The PDK used here is IHP SG13G2 with a modified .lib file: the timing, capacitance and power values were changed, while the .lef, .gds and wire RC files are unchanged. All results below are for the modified .lib, and differ from what the original PDK gives.

==> src/rtl/ray_slab_accum.sv <==
// Ray-AABB slab accumulator: folds NAXIS (t_near, t_far) beats per ray into
// t_entry = max(t_near), t_exit = min(t_far), then issues a registered hit verdict.
module ray_slab_accum #(
  parameter int WE    = 11,
  parameter int WF    = 18,
  parameter int NAXIS = 3,
  localparam int W    = WE + WF + 3
) (
  input  logic         clk,
  input  logic         rst,
  input  logic         in_valid,
  output logic         in_ready,
  input  logic [W-1:0] t_near,
  input  logic [W-1:0] t_far,
  output logic         out_valid,
  input  logic         out_ready,
  output logic         hit,
  output logic         nan_flag,
  output logic [W-1:0] t_entry,
  output logic [W-1:0] t_exit
);

  localparam int CW = (NAXIS > 1) ? $clog2(NAXIS) : 1;

  typedef enum logic [1:0] {ACC, RES, OUT} state_t;

  state_t        state;
  logic [CW-1:0] cnt;
  logic [W-1:0]  acc_near;
  logic [W-1:0]  acc_far;
  logic          nan_seen;

  // Maps a non-NaN float onto a signed integer whose natural order matches the
  // float order: zero < normal < inf in magnitude, sign negates, so +0 == -0.
  function automatic logic signed [W-1:0] fkey(input logic [W-1:0] x);
    logic [W-2:0]        mag;
    logic signed [W-1:0] pos;
    mag = '0;
    case (x[W-1:W-2])
      2'b01:   mag = {2'b01, x[W-4:0]};
      2'b10:   mag = {2'b10, {(W-3){1'b0}}};
      default: mag = '0;
    endcase
    pos = $signed({1'b0, mag});
    fkey = x[W-3] ? -pos : pos;
  endfunction

  function automatic logic is_nan(input logic [W-1:0] x);
    is_nan = (x[W-1:W-2] == 2'b11);
  endfunction

  logic signed [W-1:0] k_acc_near, k_acc_far, k_tn, k_tf;
  logic [W-1:0]        near_nxt, far_nxt;
  logic                nan_nxt;
  logic                first_beat, last_beat, accept;
  logic                hit_nxt;

  assign k_acc_near = fkey(acc_near);
  assign k_acc_far  = fkey(acc_far);
  assign k_tn       = fkey(t_near);
  assign k_tf       = fkey(t_far);

  assign accept     = in_valid && in_ready;
  assign first_beat = (cnt == '0);
  assign last_beat  = (cnt == CW'(NAXIS - 1));

  always_comb begin
    near_nxt = acc_near;
    far_nxt  = acc_far;
    nan_nxt  = is_nan(t_near) || is_nan(t_far);
    if (first_beat) begin
      near_nxt = t_near;
      far_nxt  = t_far;
    end else begin
      if (k_tn > k_acc_near) near_nxt = t_near;
      if (k_tf < k_acc_far)  far_nxt  = t_far;
      nan_nxt = nan_nxt || nan_seen;
    end
  end

  assign hit_nxt = !nan_seen && (k_acc_near <= k_acc_far) && (k_acc_far >= 0);

  always_ff @(posedge clk or posedge rst) begin
    if (rst) begin
      state     <= ACC;
      cnt       <= '0;
      in_ready  <= 1'b1;
      out_valid <= 1'b0;
      hit       <= 1'b0;
      nan_flag  <= 1'b0;
      t_entry   <= '0;
      t_exit    <= '0;
      acc_near  <= '0;
      acc_far   <= '0;
      nan_seen  <= 1'b0;
    end else begin
      case (state)
        ACC: begin
          if (accept) begin
            acc_near <= near_nxt;
            acc_far  <= far_nxt;
            nan_seen <= nan_nxt;
            if (last_beat) begin
              cnt      <= '0;
              in_ready <= 1'b0;
              state    <= RES;
            end else begin
              cnt <= cnt + 1'b1;
            end
          end
        end
        RES: begin
          hit       <= hit_nxt;
          t_entry   <= acc_near;
          t_exit    <= acc_far;
          nan_flag  <= nan_seen;
          out_valid <= 1'b1;
          state     <= OUT;
        end
        OUT: begin
          if (out_valid && out_ready) begin
            out_valid <= 1'b0;
            in_ready  <= 1'b1;
            state     <= ACC;
          end
        end
        default: begin
          state     <= ACC;
          cnt       <= '0;
          in_ready  <= 1'b1;
          out_valid <= 1'b0;
        end
      endcase
    end
  end

endmodule

==> config.mk <==
export PLATFORM = ihp-sg13g2
export DESIGN_NAME = ray_slab_accum
export DESIGN_NICKNAME = d
export VERILOG_FILES = /design/src/rtl/ray_slab_accum.sv
export SDC_FILE = /design/constraint.sdc
export NUM_CORES = 1
export LEC_CHECK = 0
export ABC_AREA = 0
export BUFFER_PORTS_ARGS = -buffer_cell sg13g2_buf_2
export CAP_MARGIN = 20
export CORE_MARGIN = 20
export CORE_UTILIZATION = 40
export DETAILED_ROUTE_END_ITERATION = 8
export GPL_ROUTABILITY_DRIVEN = 0
export GPL_TIMING_DRIVEN = 0
export LIB_FILES = /design/modified/sg13g2_stdcell_typ_1p20V_25C.lib
export MAX_ROUTING_LAYER = Metal4
export PLACE_DENSITY = 0.63
export SYNTH_ARGS = -nofsm -noshare
export SYNTH_HDL_FRONTEND = slang
export SYNTH_SLANG_ARGS = --single-unit
export TNS_END_PERCENT = 1
==> constraint.sdc <==
create_clock -name clk -period 4.6 [get_ports clk]
set_input_delay 0.69 -clock clk [delete_from_list [all_inputs] [get_ports clk]]
set_output_delay 0.69 -clock clk [all_outputs]
set_load 0.05 [all_outputs]
==> ihp-sg13g2_excerpts/config.mk <==
# From ihp-sg13g2/config.mk (excerpt)
# The design's config.mk overrides what is set with ?=.
export DONT_USE_CELLS += \
sg13g2_lgcp_1 \
sg13g2_sighold \
sg13g2_slgcp_1 \
sg13g2_dfrbp_2
export IO_PLACER_V ?= Metal2
export IO_PLACER_H ?= Metal3
export MIN_ROUTING_LAYER    ?= Metal2
export MAX_ROUTING_LAYER    ?= Metal5
==> ihp-sg13g2_excerpts/tech.lef <==
# From ihp-sg13g2/lef/sg13g2_tech.lef (excerpt)
LAYER Metal2
  TYPE ROUTING ;
  DIRECTION VERTICAL ;
  PITCH 0.48 ;
  WIDTH 0.20 ;
END Metal2
LAYER Metal3
  TYPE ROUTING ;
  DIRECTION HORIZONTAL ;
  PITCH 0.42 ;
  WIDTH 0.20 ;
END Metal3
LAYER Metal4
  TYPE ROUTING ;
  DIRECTION VERTICAL ;
  PITCH 0.48 ;
  WIDTH 0.20 ;
END Metal4
LAYER Metal5
  TYPE ROUTING ;
  DIRECTION HORIZONTAL ;
  PITCH 0.42 ;
  WIDTH 0.20 ;
END Metal5
# From ihp-sg13g2/lef/sg13g2_stdcell.lef (excerpt)
SITE CoreSite
  CLASS CORE ;
  SIZE 0.48 BY 3.78 ;
END CoreSite
==> ihp-sg13g2_excerpts/setRC.tcl <==
# From ihp-sg13g2/setRC.tcl (excerpt)
# kohm/um and pF/um, for estimates until the routed wires are extracted.
set_layer_rc -layer Metal2 -resistance 2.53519E-03 -capacitance 1.69121E-04
set_layer_rc -layer Metal3 -resistance 1.54329E-03 -capacitance 1.82832E-04
set_layer_rc -layer Metal4 -resistance 6.31424E-04 -capacitance 1.66454E-04
set_layer_rc -layer Metal5 -resistance 6.84051E-04 -capacitance 8.57431E-05
set_wire_rc -signal -resistance 2.07259E-03 -capacitance 1.73072E-04
set_wire_rc -clock -resistance 2.48603E-03 -capacitance 1.44812E-04
==> ihp-sg13g2_excerpts/modified/cells.lib <==
/* modified .lib: these are not the original PDK's values */
/* Excerpt of the modified library that the flow read. It holds, for a selection of cell families,
   the type with the most total area after synthesis (run 1). Some cells of the worst setup path
   after layout (run 1) are included. Delay tables are given for some arcs of that path, cut to the
   rows and columns near its slews and loads. Where several tables fit an arc's edges, the slowest
   sets its delay; tables that set no delay on this path are left out. Further tables are examples,
   with their first few index points only. Everything else is left out. */
/* /design/modified/sg13g2_stdcell_typ_1p20V_25C.lib (modified) */
library (sg13g2_stdcell_typ_1p20V_25C) {
  delay_model : table_lookup;
  capacitive_load_unit (1,pf);
  leakage_power_unit : "1pW";
  time_unit : "1ns";
  voltage_unit : "1V";
  nom_voltage : 1.2;
  power_lut_template (POWER_7x7ds1) {
    variable_1 : input_transition_time;
    variable_2 : total_output_net_capacitance;
  }
  lu_table_template (TIMING_DELAY_7x7ds1) {
    variable_1 : input_net_transition;
    variable_2 : total_output_net_capacitance;
  }
  power_lut_template (passive_POWER_7x1ds1) {
    variable_1 : input_transition_time;
  }
  cell (sg13g2_a21oi_1) {
    area : 9.072;
    cell_leakage_power : 83.5682;
    pin (Y) {
      direction : "output";
      function : "!((A1*A2)+B1)";
    }
    pin (A1) {
      direction : "input";
      capacitance : 0.00358656;
    }
    pin (A2) {
      direction : "input";
      capacitance : 0.00362889;
    }
    pin (B1) {
      direction : "input";
      capacitance : 0.00342517;
    }
  }
  cell (sg13g2_a221oi_1) {
    area : 14.5152;
    pin (Y) {
      direction : "output";
      function : "!((A1*A2)+(B1*B2)+C1)";
      timing () {
        related_pin : "A2";
        timing_sense : negative_unate;
        timing_type : combinational;
        when : "(A1 * !B1 * !B2 * !C1)";
        cell_fall (TIMING_DELAY_7x7ds1) {
          index_1 ("0.0186, 0.0966");
          index_2 ("0.001, 0.0234, 0.039");
          values ( \
            "0.0982606, 0.276461, 0.393102", \
            "0.15734, 0.342937, 0.460023" \
          );
        }
      }
    }
    pin (A1) {
      direction : "input";
      capacitance : 0.00353019;
    }
    pin (A2) {
      direction : "input";
      capacitance : 0.00357294;
    }
    pin (B1) {
      direction : "input";
      capacitance : 0.00348019;
    }
    pin (B2) {
      direction : "input";
      capacitance : 0.0035945;
    }
    pin (C1) {
      direction : "input";
      capacitance : 0.00339852;
    }
  }
  cell (sg13g2_and2_1) {
    area : 9.072;
    cell_leakage_power : 90.8226;
    pin (X) {
      direction : "output";
      function : "(A*B)";
      timing () {
        related_pin : "A";
        timing_sense : positive_unate;
        timing_type : combinational;
        cell_fall (TIMING_DELAY_7x7ds1) {
          index_1 ("0.0186, 0.0966, 0.174");
          index_2 ("0.001, 0.0234");
          values ( \
            "0.095283, 0.189784", \
            "0.151994, 0.248851", \
            "0.187342, 0.286906" \
          );
        }
      }
    }
    pin (A) {
      direction : "input";
      capacitance : 0.00274596;
    }
    pin (B) {
      direction : "input";
      capacitance : 0.00273901;
    }
  }
  cell (sg13g2_buf_1) {
    area : 7.2576;
    cell_leakage_power : 75.0156;
    pin (X) {
      direction : "output";
      function : "A";
    }
    pin (A) {
      direction : "input";
      capacitance : 0.00271607;
    }
  }
  cell (sg13g2_buf_8) {
    area : 23.5872;
    pin (X) {
      direction : "output";
      function : "A";
      timing () {
        related_pin : "A";
        timing_sense : positive_unate;
        timing_type : combinational;
        cell_rise (TIMING_DELAY_7x7ds1) {
          index_1 ("0.174, 0.3294");
          index_2 ("0.001, 0.1872");
          values ( \
            "0.193973, 0.31858", \
            "0.252304, 0.384231" \
          );
        }
      }
    }
    pin (A) {
      direction : "input";
      capacitance : 0.0102789;
    }
  }
  cell (sg13g2_dfrbpq_1) {
    area : 48.9888;
    cell_leakage_power : 530.937;
    pin (Q) {
      direction : "output";
      function : "IQ";
      timing () {
        related_pin : "CLK";
        timing_sense : non_unate;
        timing_type : rising_edge;
        cell_rise (TIMING_DELAY_7x7ds1) {
          index_1 ("0.0186, 0.0966, 0.174");
          index_2 ("0.001, 0.0234");
          values ( \
            "0.179759, 0.254789", \
            "0.222965, 0.298657", \
            "0.252485, 0.328037" \
          );
        }
      }
    }
    pin (CLK) {
      direction : "input";
      capacitance : 0.0025758;
      internal_power () {
        rise_power (passive_POWER_7x1ds1) {
          index_1 ("0.0186, 0.0966");
          values ( \
            "0.0150236, 0.0144983" \
          );
        }
      }
    }
    pin (D) {
      direction : "input";
      capacitance : 0.00132025;
    }
    pin (RESET_B) {
      direction : "input";
      capacitance : 0.00473059;
    }
    ff (IQ,IQN) {
      clear : "RESET_B'";
      clocked_on : "CLK";
      next_state : "D";
    }
  }
  cell (sg13g2_inv_1) {
    area : 5.4432;
    cell_leakage_power : 85.0543;
    pin (Y) {
      direction : "output";
      function : "!(A)";
      timing () {
        related_pin : "A";
        timing_sense : negative_unate;
        timing_type : combinational;
        cell_rise (TIMING_DELAY_7x7ds1) {
          index_1 ("0.0186, 0.0966");
          index_2 ("0.001, 0.0234, 0.039");
          values ( \
            "0.0201534, 0.083199, 0.125574", \
            "0.0390367, 0.124831, 0.168895" \
          );
        }
      }
    }
    pin (A) {
      direction : "input";
      capacitance : 0.00309685;
    }
  }
  cell (sg13g2_mux2_1) {
    area : 18.144;
    cell_leakage_power : 194.608;
    pin (X) {
      direction : "output";
      function : "(!S*A0)+(S*A1)";
      timing () {
        related_pin : "S";
        timing_sense : negative_unate;
        timing_type : combinational;
        when : "(A0 * !A1)";
        cell_fall (TIMING_DELAY_7x7ds1) {
          index_1 ("0.0966, 0.174");
          index_2 ("0.001, 0.0234");
          values ( \
            "0.237349, 0.328436", \
            "0.266707, 0.357631" \
          );
        }
      }
      internal_power () {
        related_pin : "S";
        rise_power (POWER_7x7ds1) {
          index_1 ("0.0186, 0.0966, 0.174");
          index_2 ("0.001, 0.0234");
          values ( \
            "0.0143413, 0.0149426", \
            "0.014197, 0.0147678", \
            "0.0141477, 0.0146067" \
          );
        }
      }
    }
    pin (A0) {
      direction : "input";
      capacitance : 0.00333666;
    }
    pin (A1) {
      direction : "input";
      capacitance : 0.00346153;
    }
    pin (S) {
      direction : "input";
      capacitance : 0.00606037;
    }
  }
  cell (sg13g2_nand4_1) {
    area : 10.8864;
    cell_leakage_power : 75.0889;
    pin (Y) {
      direction : "output";
      function : "!(A*B*C*D)";
      timing () {
        related_pin : "B";
        timing_sense : negative_unate;
        timing_type : combinational;
        cell_fall (TIMING_DELAY_7x7ds1) {
          index_1 ("0.0966, 0.174, 0.3294");
          index_2 ("0.001, 0.0234, 0.039");
          values ( \
            "0.0912782, 0.264351, 0.379909", \
            "0.108604, 0.292899, 0.409307", \
            "0.133638, 0.344818, 0.466085" \
          );
        }
      }
    }
    pin (A) {
      direction : "input";
      capacitance : 0.00258393;
    }
    pin (B) {
      direction : "input";
      capacitance : 0.00270931;
    }
    pin (C) {
      direction : "input";
      capacitance : 0.00272616;
    }
    pin (D) {
      direction : "input";
      capacitance : 0.00269941;
    }
  }
  cell (sg13g2_nor2_1) {
    area : 7.2576;
    cell_leakage_power : 82.0943;
    pin (Y) {
      direction : "output";
      function : "!(A+B)";
    }
    pin (A) {
      direction : "input";
      capacitance : 0.00325353;
    }
    pin (B) {
      direction : "input";
      capacitance : 0.00312339;
    }
  }
  cell (sg13g2_nor4_1) {
    area : 10.8864;
    pin (Y) {
      direction : "output";
      function : "!(A+B+C+D)";
      timing () {
        related_pin : "B";
        timing_sense : negative_unate;
        timing_type : combinational;
        cell_rise (TIMING_DELAY_7x7ds1) {
          index_1 ("0.0186, 0.0966");
          index_2 ("0.001, 0.0234, 0.039");
          values ( \
            "0.139826, 0.476048, 0.706933", \
            "0.171404, 0.509175, 0.740814" \
          );
        }
      }
    }
    pin (A) {
      direction : "input";
      capacitance : 0.00319582;
    }
    pin (B) {
      direction : "input";
      capacitance : 0.00321321;
    }
    pin (C) {
      direction : "input";
      capacitance : 0.00318039;
    }
    pin (D) {
      direction : "input";
      capacitance : 0.00303087;
    }
  }
  cell (sg13g2_o21ai_1) {
    area : 9.072;
    cell_leakage_power : 89.9144;
    pin (Y) {
      direction : "output";
      function : "!((A1+A2)*B1)";
      timing () {
        related_pin : "A1";
        timing_sense : negative_unate;
        timing_type : combinational;
        cell_fall (TIMING_DELAY_7x7ds1) {
          index_1 ("0.0186, 0.0966");
          index_2 ("0.001, 0.0234");
          values ( \
            "0.0486598, 0.148453", \
            "0.0768728, 0.185383" \
          );
        }
      }
      internal_power () {
        related_pin : "B1";
        rise_power (POWER_7x7ds1) {
          index_1 ("0.0186, 0.0966");
          index_2 ("0.001, 0.0234");
          values ( \
            "0.00214041, 0.00278949", \
            "0.00194658, 0.00249118" \
          );
        }
      }
    }
    pin (A1) {
      direction : "input";
      capacitance : 0.00424815;
    }
    pin (A2) {
      direction : "input";
      capacitance : 0.00420916;
    }
    pin (B1) {
      direction : "input";
      capacitance : 0.00404413;
    }
  }
  cell (sg13g2_or3_1) {
    area : 12.7008;
    pin (X) {
      direction : "output";
      function : "(A+B+C)";
      timing () {
        related_pin : "C";
        timing_sense : positive_unate;
        timing_type : combinational;
        cell_rise (TIMING_DELAY_7x7ds1) {
          index_1 ("0.0186, 0.0966, 0.174");
          index_2 ("0.001, 0.0234");
          values ( \
            "0.0750112, 0.162954", \
            "0.123221, 0.212358", \
            "0.153509, 0.244221" \
          );
        }
      }
    }
    pin (A) {
      direction : "input";
      capacitance : 0.00306119;
    }
    pin (B) {
      direction : "input";
      capacitance : 0.0029826;
    }
    pin (C) {
      direction : "input";
      capacitance : 0.00283563;
    }
  }
  cell (sg13g2_or4_1) {
    area : 14.5152;
    cell_leakage_power : 105.493;
    pin (X) {
      direction : "output";
      function : "(A+B+C+D)";
    }
    pin (A) {
      direction : "input";
      capacitance : 0.00305366;
    }
    pin (B) {
      direction : "input";
      capacitance : 0.00294664;
    }
    pin (C) {
      direction : "input";
      capacitance : 0.00290798;
    }
    pin (D) {
      direction : "input";
      capacitance : 0.0028111;
    }
  }
  cell (sg13g2_xnor2_1) {
    area : 14.5152;
    cell_leakage_power : 142.18;
    pin (Y) {
      direction : "output";
      function : "!(A^B)";
      timing () {
        related_pin : "A";
        timing_sense : non_unate;
        timing_type : combinational;
        cell_rise (TIMING_DELAY_7x7ds1) {
          index_1 ("0.0186, 0.0966, 0.174");
          index_2 ("0.001, 0.0234");
          values ( \
            "0.0516763, 0.177094", \
            "0.0778409, 0.207654", \
            "0.0940948, 0.234049" \
          );
        }
      }
    }
    pin (A) {
      direction : "input";
      capacitance : 0.00702724;
    }
    pin (B) {
      direction : "input";
      capacitance : 0.00636039;
    }
  }
}
(results with the modified .lib)
==> Use of the excerpt's cells after synthesis (run 1) <==
{ "synth_cell_usage": {"columns": ["cell", "count", "area_um2"], "rows": [
  ["dfrbpq_1", 137, 6711.5],
  ["mux2_1", 90, 1633.0],
  ["o21ai_1", 157, 1424.3],
  ["a21oi_1", 134, 1215.6],
  ["nand4_1", 107, 1164.8],
  ["buf_1", 151, 1095.9],
  ["nor2_1", 135, 979.8],
  ["xnor2_1", 52, 754.8],
  ["and2_1", 64, 580.6],
  ["nor4_1", 50, 544.3],
  ["buf_8", 21, 495.3],
  ["a221oi_1", 28, 406.4],
  ["inv_1", 71, 386.5],
  ["or4_1", 19, 275.8],
  ["or3_1", 17, 215.9],
  ["types not in the excerpt (19)", 703, 6922.0],
  ["total", 1936, 24806.6]
]} }

==> Slew, load and delay along the final worst setup path (run 1) <==
Loads are pin plus wire capacitance. Wire resistance can move a delay away from a plain table lookup.
{ "layout_path_start": {"kind": "input to register", "port_arrival_ns": 0.6900} }
{ "layout_path_arcs": {"columns": ["cell", "arc", "edge_in_out", "input_wire_delay_ns", "input_transition_ns", "fanout", "load_pF", "cell_delay_ns"], "rows": [
  ["buf_4", "A -> X", "fall -> fall", 0.0001, 0.0001, 7, 0.0518, 0.1444],
  ["nor4_1", "B -> Y", "fall -> rise", 0.0014, 0.0865, 1, 0.0038, 0.2087],
  ["buf_2", "A -> X", "rise -> rise", 0.0000, 0.1616, 8, 0.0440, 0.2974],
  ["and3_2", "A -> X", "rise -> rise", 0.0012, 0.1640, 2, 0.0223, 0.3593],
  ["buf_2", "A -> X", "rise -> rise", 0.0001, 0.1213, 3, 0.0243, 0.2256],
  ["buf_2", "A -> X", "rise -> rise", 0.0001, 0.1008, 8, 0.0465, 0.2710],
  ["nand4_1", "B -> Y", "rise -> fall", 0.0016, 0.1679, 2, 0.0095, 0.1765],
  ["a21o_1", "A2 -> X", "fall -> fall", 0.0001, 0.1565, 3, 0.0209, 0.3689],
  ["a22oi_1", "B1 -> Y", "fall -> rise", 0.0004, 0.1513, 2, 0.0113, 0.3024],
  ["buf_1", "A -> X", "rise -> rise", 0.0001, 0.2701, 1, 0.0070, 0.2297],
  ["buf_1", "A -> X", "rise -> rise", 0.0001, 0.0744, 1, 0.0057, 0.1431],
  ["buf_1", "A -> X", "rise -> rise", 0.0001, 0.0559, 1, 0.0058, 0.1308],
  ["buf_1", "A -> X", "rise -> rise", 0.0001, 0.0557, 1, 0.0101, 0.1513],
  ["o21ai_1", "A1 -> Y", "rise -> fall", 0.0002, 0.0826, 1, 0.0050, 0.0910],
  ["and2_1", "A -> X", "fall -> fall", 0.0001, 0.0564, 1, 0.0046, 0.1382],
  ["o21ai_1", "A2 -> Y", "fall -> rise", 0.0000, 0.0442, 1, 0.0039, 0.0932],
  ["or3_1", "C -> X", "rise -> rise", 0.0000, 0.0823, 1, 0.0076, 0.1406],
  ["a221oi_1", "A2 -> Y", "rise -> fall", 0.0001, 0.0684, 1, 0.0059, 0.1757],
  ["o21ai_1", "A2 -> Y", "fall -> rise", 0.0001, 0.2242, 1, 0.0125, 0.2260],
  ["buf_8", "A -> X", "rise -> rise", 0.0002, 0.1860, 5, 0.0995, 0.2635],
  ["buf_16", "A -> X", "rise -> rise", 0.0032, 0.1075, 2, 0.0283, 0.1682],
  ["buf_1", "A -> X", "rise -> rise", 0.0002, 0.0410, 2, 0.0142, 0.1606],
  ["mux2_1", "S -> X", "rise -> fall", 0.0001, 0.1081, 1, 0.0052, 0.2586]
]} }
{ "layout_capture": {"arrival_ns": 5.4241, "t_required_ns": 5.2090, "path_slack_ns": -0.2151} }

(results with the modified .lib)
==> results_dict.tcl, run 1 <==
set metrics [dict create \
    critPathLaunchType "primary input" \
    placed_cells 2169 \
    path_clk_slew_ps 50 \
    cts_buffer_depth 3 \
    drive_gt1_share_pct 16.2 \
    critPathKind "primary input to flop" \
    placed_cell_area_sq_um 26700 \
    synth_ff_type "dfrbpq_1" \
    synth.area.top_cells "dfrbpq_1, mux2_1, o21ai_1, a21oi_1, nand4_1" \
    die_y_um 289 \
    violations "max-fanout violations, negative setup slack" \
    synth.most_common_cell "o21ai_1" \
    yosysTopAreaCellShare_pct 27.1 \
    hold_class "primary input to flop" \
    wl_per_cell_um 35.5 \
    cts_tree "built" \
    synth_nets 2004 \
    clock_latency_ps 760 \
    grt_pass1_wl_um 118000 \
    maxCapViolCount 0 \
    skew_ps 37.0 \
    cts_made_buffers 49 \
    postRouteAntennaNets 0 \
    antenna_found_initial 0 \
    avgSynthCellArea_sq_um 12.8 \
    drtPass1Iterations 7 \
    drt-initial-drc-count 1133 \
    dieArea_sq_um 83500 \
    gr-total-overflow 0 \
    hold_viol_final 0 \
    io_pins 136 \
    grt_pass1_vias 15600 \
    io_buffers 86 \
    viasPerCell 7.15 \
    antennaDiodeCount 0 \
    max_slew.worst_pin.slew_ps 773 \
    hold_depth 4 \
    wl_metal4_um 7970 \
    ir_drop_uv 3030 \
    cts.hold.buffers_added 0 \
    r2r_start "acc_near[1]" \
    fp.dieW_um 289 \
    ys_top_cells_by_count "o21ai_1, buf_1, nand2_1, dfrbpq_1, nor2_1" \
    dp_slack_ps -1630 \
    grt_start_max_net_pins 17 \
    setup_viol 64 \
    power_leakage_nw 2290 \
    stdcell_area_sq_um 29700 \
    dp_hpwl_um 64800 \
    cts-root-buf "buf_8" \
    vias 16300 \
    drc 0 \
    period_share_pct 105 \
    fin_crit_ps 4820 \
    final_cell_count_no_fill 2285 \
    r2r_cells 17 \
    r2r-end "acc_near[18]" \
    wl_metal3_um 36700 \
    status "finished, violations left" \
    endpoint_kind "flop" \
    hp-start "out_ready" \
    nFillCells 3750 \
    cts_num_sinks 137 \
    yosysTopAreaCell "dfrbpq_1" \
    nNetsFinal 2346 \
    tapCellCount 0 \
    ys_ff_latch 137 \
    start_util_pct 40.6 \
    synth_cell_types 34 \
    wl_um 81100 \
    fp.coreArea_sq_um 61100 \
    yosysSeqAreaShare_pct 27.1 \
    power.density_nw_per_um2 148 \
    critical_path_required_ps 5210 \
    syn_inst 1936 \
    fanout_violations 1 \
    syn_area_sq_um 24800 \
    areaGrowthSynthToFinish_pct 19.9 \
    path_max_fanout 8 \
    ys_warn_count 1 \
    setup_ws_ps -215 \
    max_slew_margin_pct 69.2 \
    critPathArrivalTime_ps 5420 \
    holdPathEnd "out_valid" \
    rows 65 \
    htree_levels 5 \
    grt_usage_pct 17.1 \
    max_freq_mhz 208 \
    maxSlewViolCount 0 \
    r2r_setup_slack_ps -110 \
    rsz0062_at_grt "yes" \
    drt-metal2-wl_um 36400 \
]
==> routing by layer <==
layer	track usage (%)	share of wire [%]
Metal5	-	0
Metal4	1.56	9.8
Metal3	20.1	45
Metal2	28.9	45
==> metrics by stage <==
step	setup TNS (ps)	utilization, %	power [mW]	hold slack (ps)
after floorplan	0	-	2.64	310
after global placement	-24270	41.9	2.79	307
after detailed placement	-89680	43.6	2.82	312
after CTS	-3590	47.9	4.37	165
after global routing	-17880	48.7	4.53	130
final	-6200	48.7	4.40	230
==> timing repair <==
action | 4_1_cts | 5_1_grt
pin swaps | 40 | 56
gates resized for setup | 136 | 50
setup endpoints to repair | 65 | 66
setup buffers | 62 | 19
==> cell usage in the layout, fill, tap and decap left out, types with 7 or more instances in the layout <==
cell,n
a21oi_1,126
buf_2,183
and2_1,64
or2_1,28
mux2_1,84
nor2_1,132
a22oi_1,45
a21o_1,18
or4_1,19
nand3b_1,35
and3_1,18
buf_16,31
a21oi_2,14
dfrbpq_1,133
nand2b_1,46
nor4_1,45
or3_1,17
mux2_2,7
xnor2_1,52
nor4_2,15
inv_1,70
buf_8,68
buf_4,35
nand4_1,107
a221oi_1,28
nand2_1,149
buf_1,305
nand3_1,80
and4_1,18
nor2b_1,21
nor3_1,104
xor2_1,14
o21ai_1,157
==> final cells by class <==
type	count	area, sq um	share of cell area, %
plain buffers	256	2690	9.03
clock buffers	58	1570	5.28
inverters	71	388	1.31
multi-input cells	1455	15200	51.2
flip-flops and latches	137	6720	22.6
repair buffers	308	3140	10.5
==> worst max-delay path by stage <==
stage,start,endpoint,slack (ps),depth (start not counted)
2_1_floorplan,t_far[0],acc_far[22],340,17
3_3_place_gp,t_near[2],acc_near[10],-510,17
3_5_place_dp,t_near[5],acc_near[17],-1630,19
4_1_cts,acc_near[2],acc_near[12],-170,19
5_1_grt,acc_near[1],acc_near[12],-380,19
6_report,t_near[2],acc_near[18],-220,23
==> registers in the layout, indices dropped and copies added, names as in the netlist <==
register,cells
state,2
acc_near,32
in_ready,1
t_entry,32
out_valid,1
nan_flag,1
t_exit,32
cnt,2
nan_seen,1
acc_far,32
hit,1
==> worst max-delay path: stages <==
cell,delay [ps]
buf_4,140
nor4_1,210
buf_2,300
and3_2,360
buf_2,230
buf_2,270
nand4_1,180
a21o_1,370
a22oi_1,300
buf_1,230
buf_1,140
buf_1,130
buf_1,150
o21ai_1,90
and2_1,140
o21ai_1,90
or3_1,140
a221oi_1,180
o21ai_1,230
buf_8,260
buf_16,170
buf_1,160
mux2_1,260
==> logic make-up (layout without fill, tap and decap cells) <==
| family | Yosys count | in the layout | share of synthesized area, % |
|---|---|---|---|
| xor+xnor | 66 | 66 | 3.86 |
| buf+inv | 344 | 693 | 12.1 |
| simple gates | 908 | 908 | 34.7 |
| compound gates | 390 | 390 | 15.6 |
| flops | 137 | 137 | 27.1 |
| mux | 91 | 91 | 6.66 |
==> report_power, final <==
group	internal (mW)	switching [mW]
Sequential	2.15	0.00796
Combinational	0.311	0.423
Clock	0.987	0.516
Power figures use the tool's default switching activity.
==> run 2, diff against run 1 <==
==> constraint.sdc (replaced) <==
create_clock -name clk -period 4.6 [get_ports clk]
set_input_delay 0.92 -clock clk [delete_from_list [all_inputs] [get_ports clk]]
set_output_delay 0.92 -clock clk [all_outputs]
set_load 0.05 [all_outputs]
(results with the modified .lib)
==> run 2 against run 1 <==
Against the previous run: the run still ends with max-fanout violations, negative setup slack unresolved; setup slack worse by 12 ps; sequential power is essentially flat; non-clock buffer count grew 7; maximum frequency decreased by 0.25%; via count is 0.48% higher; first-iteration DRC count rose by 0.44%; register-to-register slack worse by 30 ps; critical path type unchanged; largest cell class unchanged; highest routed layer unchanged.
==> results_dict.tcl, run 2 (synthesis gave the netlist of run 1 again) <==
set metrics [dict create \
    status "finished, violations left" \
    violations "max-fanout violations, negative setup slack" \
    endpoint_kind "flop" \
    drtPass1Iterations 5 \
    power_leakage_nw 2290 \
    placed_cell_area_sq_um 26700 \
    antennaDiodeCount 0 \
    pwr-share-comb_pct 16.7 \
    cts_num_sinks 137 \
    grt_start_max_net_pins 17 \
    drc 0 \
    setup_viol 63 \
    hold_viol_final 0 \
    critPathArrivalTime_ps 5440 \
    wl_um 81300 \
    seq_power_share_pct 49.1 \
    drt-initial-drc-count 1138 \
    start_util_pct 40.6 \
    maxSlewViolCount 0 \
    grt_usage_pct 17.2 \
    tapCellCount 0 \
    power.total_mw 4.40 \
    rows 65 \
    clock_latency_ps 760 \
    grt_pass1_vias 15600 \
    vias 16400 \
    placed_cells 2169 \
    period_share_pct 105 \
    fin_crit_ps 4830 \
    most-common-layout-cells "buf_1, buf_2, o21ai_1" \
    drive_gt1_share_pct 16.5 \
    swShare_pct 21.6 \
    drt-metal2-wl_um 36600 \
    rsz0062_at_grt "yes" \
    dieArea_sq_um 83500 \
    wl_metal4_um 7960 \
    cts-root-buf "buf_8" \
    io_buffers 86 \
    grt_pass1_wl_um 118000 \
    cts_buffer_depth 3 \
    fp.coreArea_sq_um 61100 \
    post-route-util_pct 48.9 \
    io_pins 136 \
    antenna_found_initial 0 \
    path_clk_slew_ps 40 \
    cts_made_buffers 49 \
    r2r_setup_slack_ps -140 \
    critical_path_required_ps 5210 \
    gr-total-overflow 0 \
    htree_levels 5 \
    hold_class "flop to flop" \
    final_cell_count_no_fill 2292 \
    layout_commonest_cell "buf_1" \
    setup_ws_ps -227 \
    critPathKind "primary input to flop" \
    ir_drop_uv 3040 \
    viasPerCell 7.16 \
    wl_metal3_um 36800 \
    nNetsFinal 2353 \
    max_slew_margin_pct 68.6 \
    die_y_um 289 \
    max_freq_mhz 207 \
    areaGrowthSynthToFinish_pct 20.4 \
    cts_tree "built" \
    fp.dieW_um 289 \
    maxCapViolCount 0 \
    max_slew.worst_pin.slew_ps 786 \
    cell_internal_pwr_mw 3.45 \
    dp_hpwl_um 64800 \
    whs_ps 321 \
    stdcell_area_sq_um 29900 \
    p_clk_share_pct 34.2 \
    power.density_nw_per_um2 147 \
    switchingPower_uw 951 \
    critPathLaunchType "primary input" \
    skew_ps 35.9 \
    wl_per_cell_um 35.5 \
    path_max_fanout 8 \
    fanout_violations 1 \
    postRouteAntennaNets 0 \
]
-- run 2: metrics by stage --
stage	setup slack (ps)	setup TNS (ps)
after global placement	-739	-42120
final	-227	-7300
after global routing	-388	-17940
after floorplan	108	0
after CTS	-171	-3590
after detailed placement	-1860	-104400
-- run 2: final cells by class --
class | instances | area (sq um)
fill | 3733 | 31200
inverter | 71 | 388
clock buffer | 58 | 1570
timing repair buffer | 316 | 3230
sequential | 137 | 6720
multi-input combinational | 1455 | 15300
buffer | 255 | 2710
-- run 2: layer usage --
layer / global-route usage (%) / share of wire (%) / up-vias
Metal5: - / 0 / -
Metal4: 1.55 / 9.8 / 0
Metal3: 20.2 / 45 / 1038
Metal2: 28.9 / 45 / 7756
Metal1: - / - / 7625
-- run 2: what timing repair did --
item                                    4_1_cts  5_1_grt
pin swaps                                    41       54
hold buffers                                  0        0
endpoints found under the setup margin       65       66
setup buffers                                67       22
gates resized for setup                     149       52
endpoints found under the hold margin         0        0
-- run 2: worst paths after layout --
kind | start | to | cells after the start
min reg2reg | t_entry[12] | t_entry[12] | 2
max | t_near[31] | acc_near[18] | 23
max in group asynchronous | rst | t_entry[4] | 7
min in group asynchronous | rst | acc_far[23] | 4
min | t_entry[12] | t_entry[12] | 2
max reg2reg | acc_near[30] | acc_near[18] | 19
-- run 2: power by group through the flow --
stage	combinational [mW]	sequential, mW	clock, mW
2_1_floorplan	0.443	2.20	0
3_3_place_gp	0.586	2.21	0
3_5_place_dp	0.637	2.19	0
4_1_cts	0.689	2.16	1.52
5_1_grt	0.782	2.16	1.59
6_report	0.736	2.16	1.51
-- run 2: worst max-delay path, cell delays in order --
cell	delay [ps]
buf_2	220
nand2b_1	140
buf_1	200
buf_1	300
buf_1	280
buf_2	310
nor2_1	120
nand3_1	200
a22oi_1	360
buf_1	230
buf_1	140
buf_1	130
buf_1	160
o21ai_1	90
and2_1	140
o21ai_1	90
or3_1	140
a221oi_1	180
o21ai_1	230
buf_8	260
buf_16	170
buf_1	160
mux2_1	260
==> run 3, diff against run 2 <==
--- a/config.mk
+++ b/config.mk
@@ -6,7 +6,7 @@
 export NUM_CORES = 1
 export LEC_CHECK = 0
 export ABC_AREA = 0
-export BUFFER_PORTS_ARGS = -buffer_cell sg13g2_buf_2
+export BUFFER_PORTS_ARGS = -buffer_cell sg13g2_buf_1
 export CAP_MARGIN = 20
 export CORE_MARGIN = 20
 export CORE_UTILIZATION = 40
(results with the modified .lib)
==> run 3 against run 2 <==
Against the previous run: the flow still finishes with violations (max-fanout violations, negative setup slack); sequential share of layout area increased by 0.18 points; flip-flop and latch count unchanged; worst hold slack worse by 1.3 ps; power grew 0.14%; largest cell class unchanged; clock skew fell by 12 ps; register-to-register slack better by 100 ps; maximum frequency increased by 2.3%; combinational power hardly changed; critical endpoint unchanged; utilization decreased by 0.33 points; cell count shrank 0.61%; largest power group unchanged; first-iteration DRC count grew 15%; count of clock-buffer cells in the layout unchanged.
==> results_dict.tcl, run 3 (synthesis gave the netlist of run 1 again) <==
set metrics [dict create \
    drive_gt1_share_pct 13.1 \
    dp_hpwl_um 64100 \
    fanout_violations 1 \
    critical_path_required_ps 5200 \
    switchingPower_uw 955 \
    antennaDiodeCount 0 \
    ir_drop_uv 2850 \
    viasPerCell 7.13 \
    io_pins 136 \
    hold_class "flop to flop" \
    wl_metal3_um 36700 \
    layout_commonest_cell "buf_1" \
    htree_levels 5 \
    period_share_pct 103 \
    max_slew.worst_pin.slew_ps 775 \
    hold_viol_final 0 \
    cts_num_sinks 137 \
    grt_pass1_wl_um 118000 \
    power.density_nw_per_um2 149 \
    violations "max-fanout violations, negative setup slack" \
    swShare_pct 21.6 \
    nNetsFinal 2339 \
    cts_tree "built" \
    wl_per_cell_um 35.4 \
    stdcell_area_sq_um 29700 \
    skew_ps 23.6 \
    drtPass1Iterations 5 \
    cts_buffer_depth 3 \
    seq_power_share_pct 49.0 \
    placed_cell_area_sq_um 26500 \
    post-route-util_pct 48.6 \
    setup_viol 50 \
    critPathKind "primary input to flop" \
    wl_metal4_um 7380 \
    gr-total-overflow 0 \
    cts_made_buffers 49 \
    endpoint_kind "flop" \
    r2r_setup_slack_ps -40 \
    start_util_pct 40.6 \
    die_y_um 289 \
    whs_ps 319 \
    dieArea_sq_um 83500 \
    max_freq_mhz 212 \
    fin_crit_ps 4720 \
    fp.dieW_um 289 \
    vias 16200 \
    path_clk_slew_ps 40 \
    path_max_fanout 8 \
    rows 65 \
    critPathArrivalTime_ps 5320 \
    drc 0 \
    setup_ws_ps -117 \
    cts.hold.buffers_added 0 \
    io_buffers 86 \
    fp.coreArea_sq_um 61100 \
    most-common-layout-cells "buf_1, o21ai_1, nand2_1" \
    rsz0062_at_grt "yes" \
    areaGrowthSynthToFinish_pct 19.6 \
    cell_internal_pwr_mw 3.45 \
    hold_depth 2 \
    maxCapViolCount 0 \
    maxSlewViolCount 0 \
    power_leakage_nw 2300 \
    pwr-share-comb_pct 16.7 \
    cts-root-buf "buf_8" \
    drt-metal2-wl_um 36600 \
    grt_pass1_vias 15500 \
    wl_um 80700 \
    drt-initial-drc-count 1304 \
    critPathLaunchType "primary input" \
    max_slew_margin_pct 69.1 \
    clock_latency_ps 760 \
    grt_usage_pct 17.1 \
    antenna_found_initial 0 \
    status "finished, violations left" \
    grt_start_max_net_pins 17 \
    tapCellCount 0 \
    postRouteAntennaNets 0 \
    p_clk_share_pct 34.3 \
    r2r_cells 21 \
]
-- run 3: changes by cell type in the layout (fill, tap and decap cells not counted), sizes merged --
cell | previous run | this run
buf | 629 | 615
-- run 3: layout make-up --
class / instances / area, sq um
fillers: 3738 / 31400
multi-input cells: 1455 / 15200
flip-flops and latches: 137 / 6730
repair buffers: 302 / 3020
plain buffers: 255 / 2750
clock buffers: 58 / 1570
inverters: 71 / 386
-- run 3: metal layers --
metal	part of all wire (%)	vias up	track usage [%]
Metal3	45	918	20.1
Metal4	9.1	0	1.51
Metal5	0	-	-
Metal1	-	7600	-
Metal2	45	7726	29.0
-- run 3: worst paths after layout --
kind                             from            to
min                        t_exit[27]    t_exit[27]
max                        t_near[31]  acc_near[18]
max in group asynchronous         rst    acc_far[1]
min reg2reg                t_exit[27]    t_exit[27]
max reg2reg                acc_far[1]   acc_far[10]
min in group asynchronous         rst    t_exit[20]
-- run 3: power by group through the flow --
stage	sequential, mW	combinational [mW]	clock (mW)
5_1_grt	2.16	0.783	1.59
4_1_cts	2.16	0.685	1.53
3_5_place_dp	2.19	0.635	0
6_report	2.16	0.737	1.51
2_1_floorplan	2.20	0.443	0
3_3_place_gp	2.21	0.584	0
-- run 3: timing repair --
action,4_1_cts,5_1_grt
pin swaps,35,59
endpoints found under the setup margin,65,65
setup buffers,48,26
resized for setup,143,69
-- run 3: through the flow --
step | cells | power (mW) | setup TNS (ps) | setup WS, ps
finish | 2278 | 4.41 | -2890 | -117
global route | 2278 | 4.54 | -13880 | -313
CTS | 2262 | 4.37 | -3010 | -129
detailed placement | 2168 | 2.82 | -104310 | -1860
global placement | 2022 | 2.79 | -41850 | -757
floorplan | 1936 | 2.64 | 0 | 108
-- run 3: worst max-delay path, cell delays in order --
cell and delay [ps]:
buf_2 220, nand2b_1 140, buf_1 200, buf_1 320
nor2_1 470, a21oi_1 290, a22oi_1 420, o21ai_1 170
or4_1 260, a221oi_1 420, or3_1 270, a221oi_1 190
o21ai_1 220, buf_8 260, buf_16 170, buf_2 140
mux2_1 230
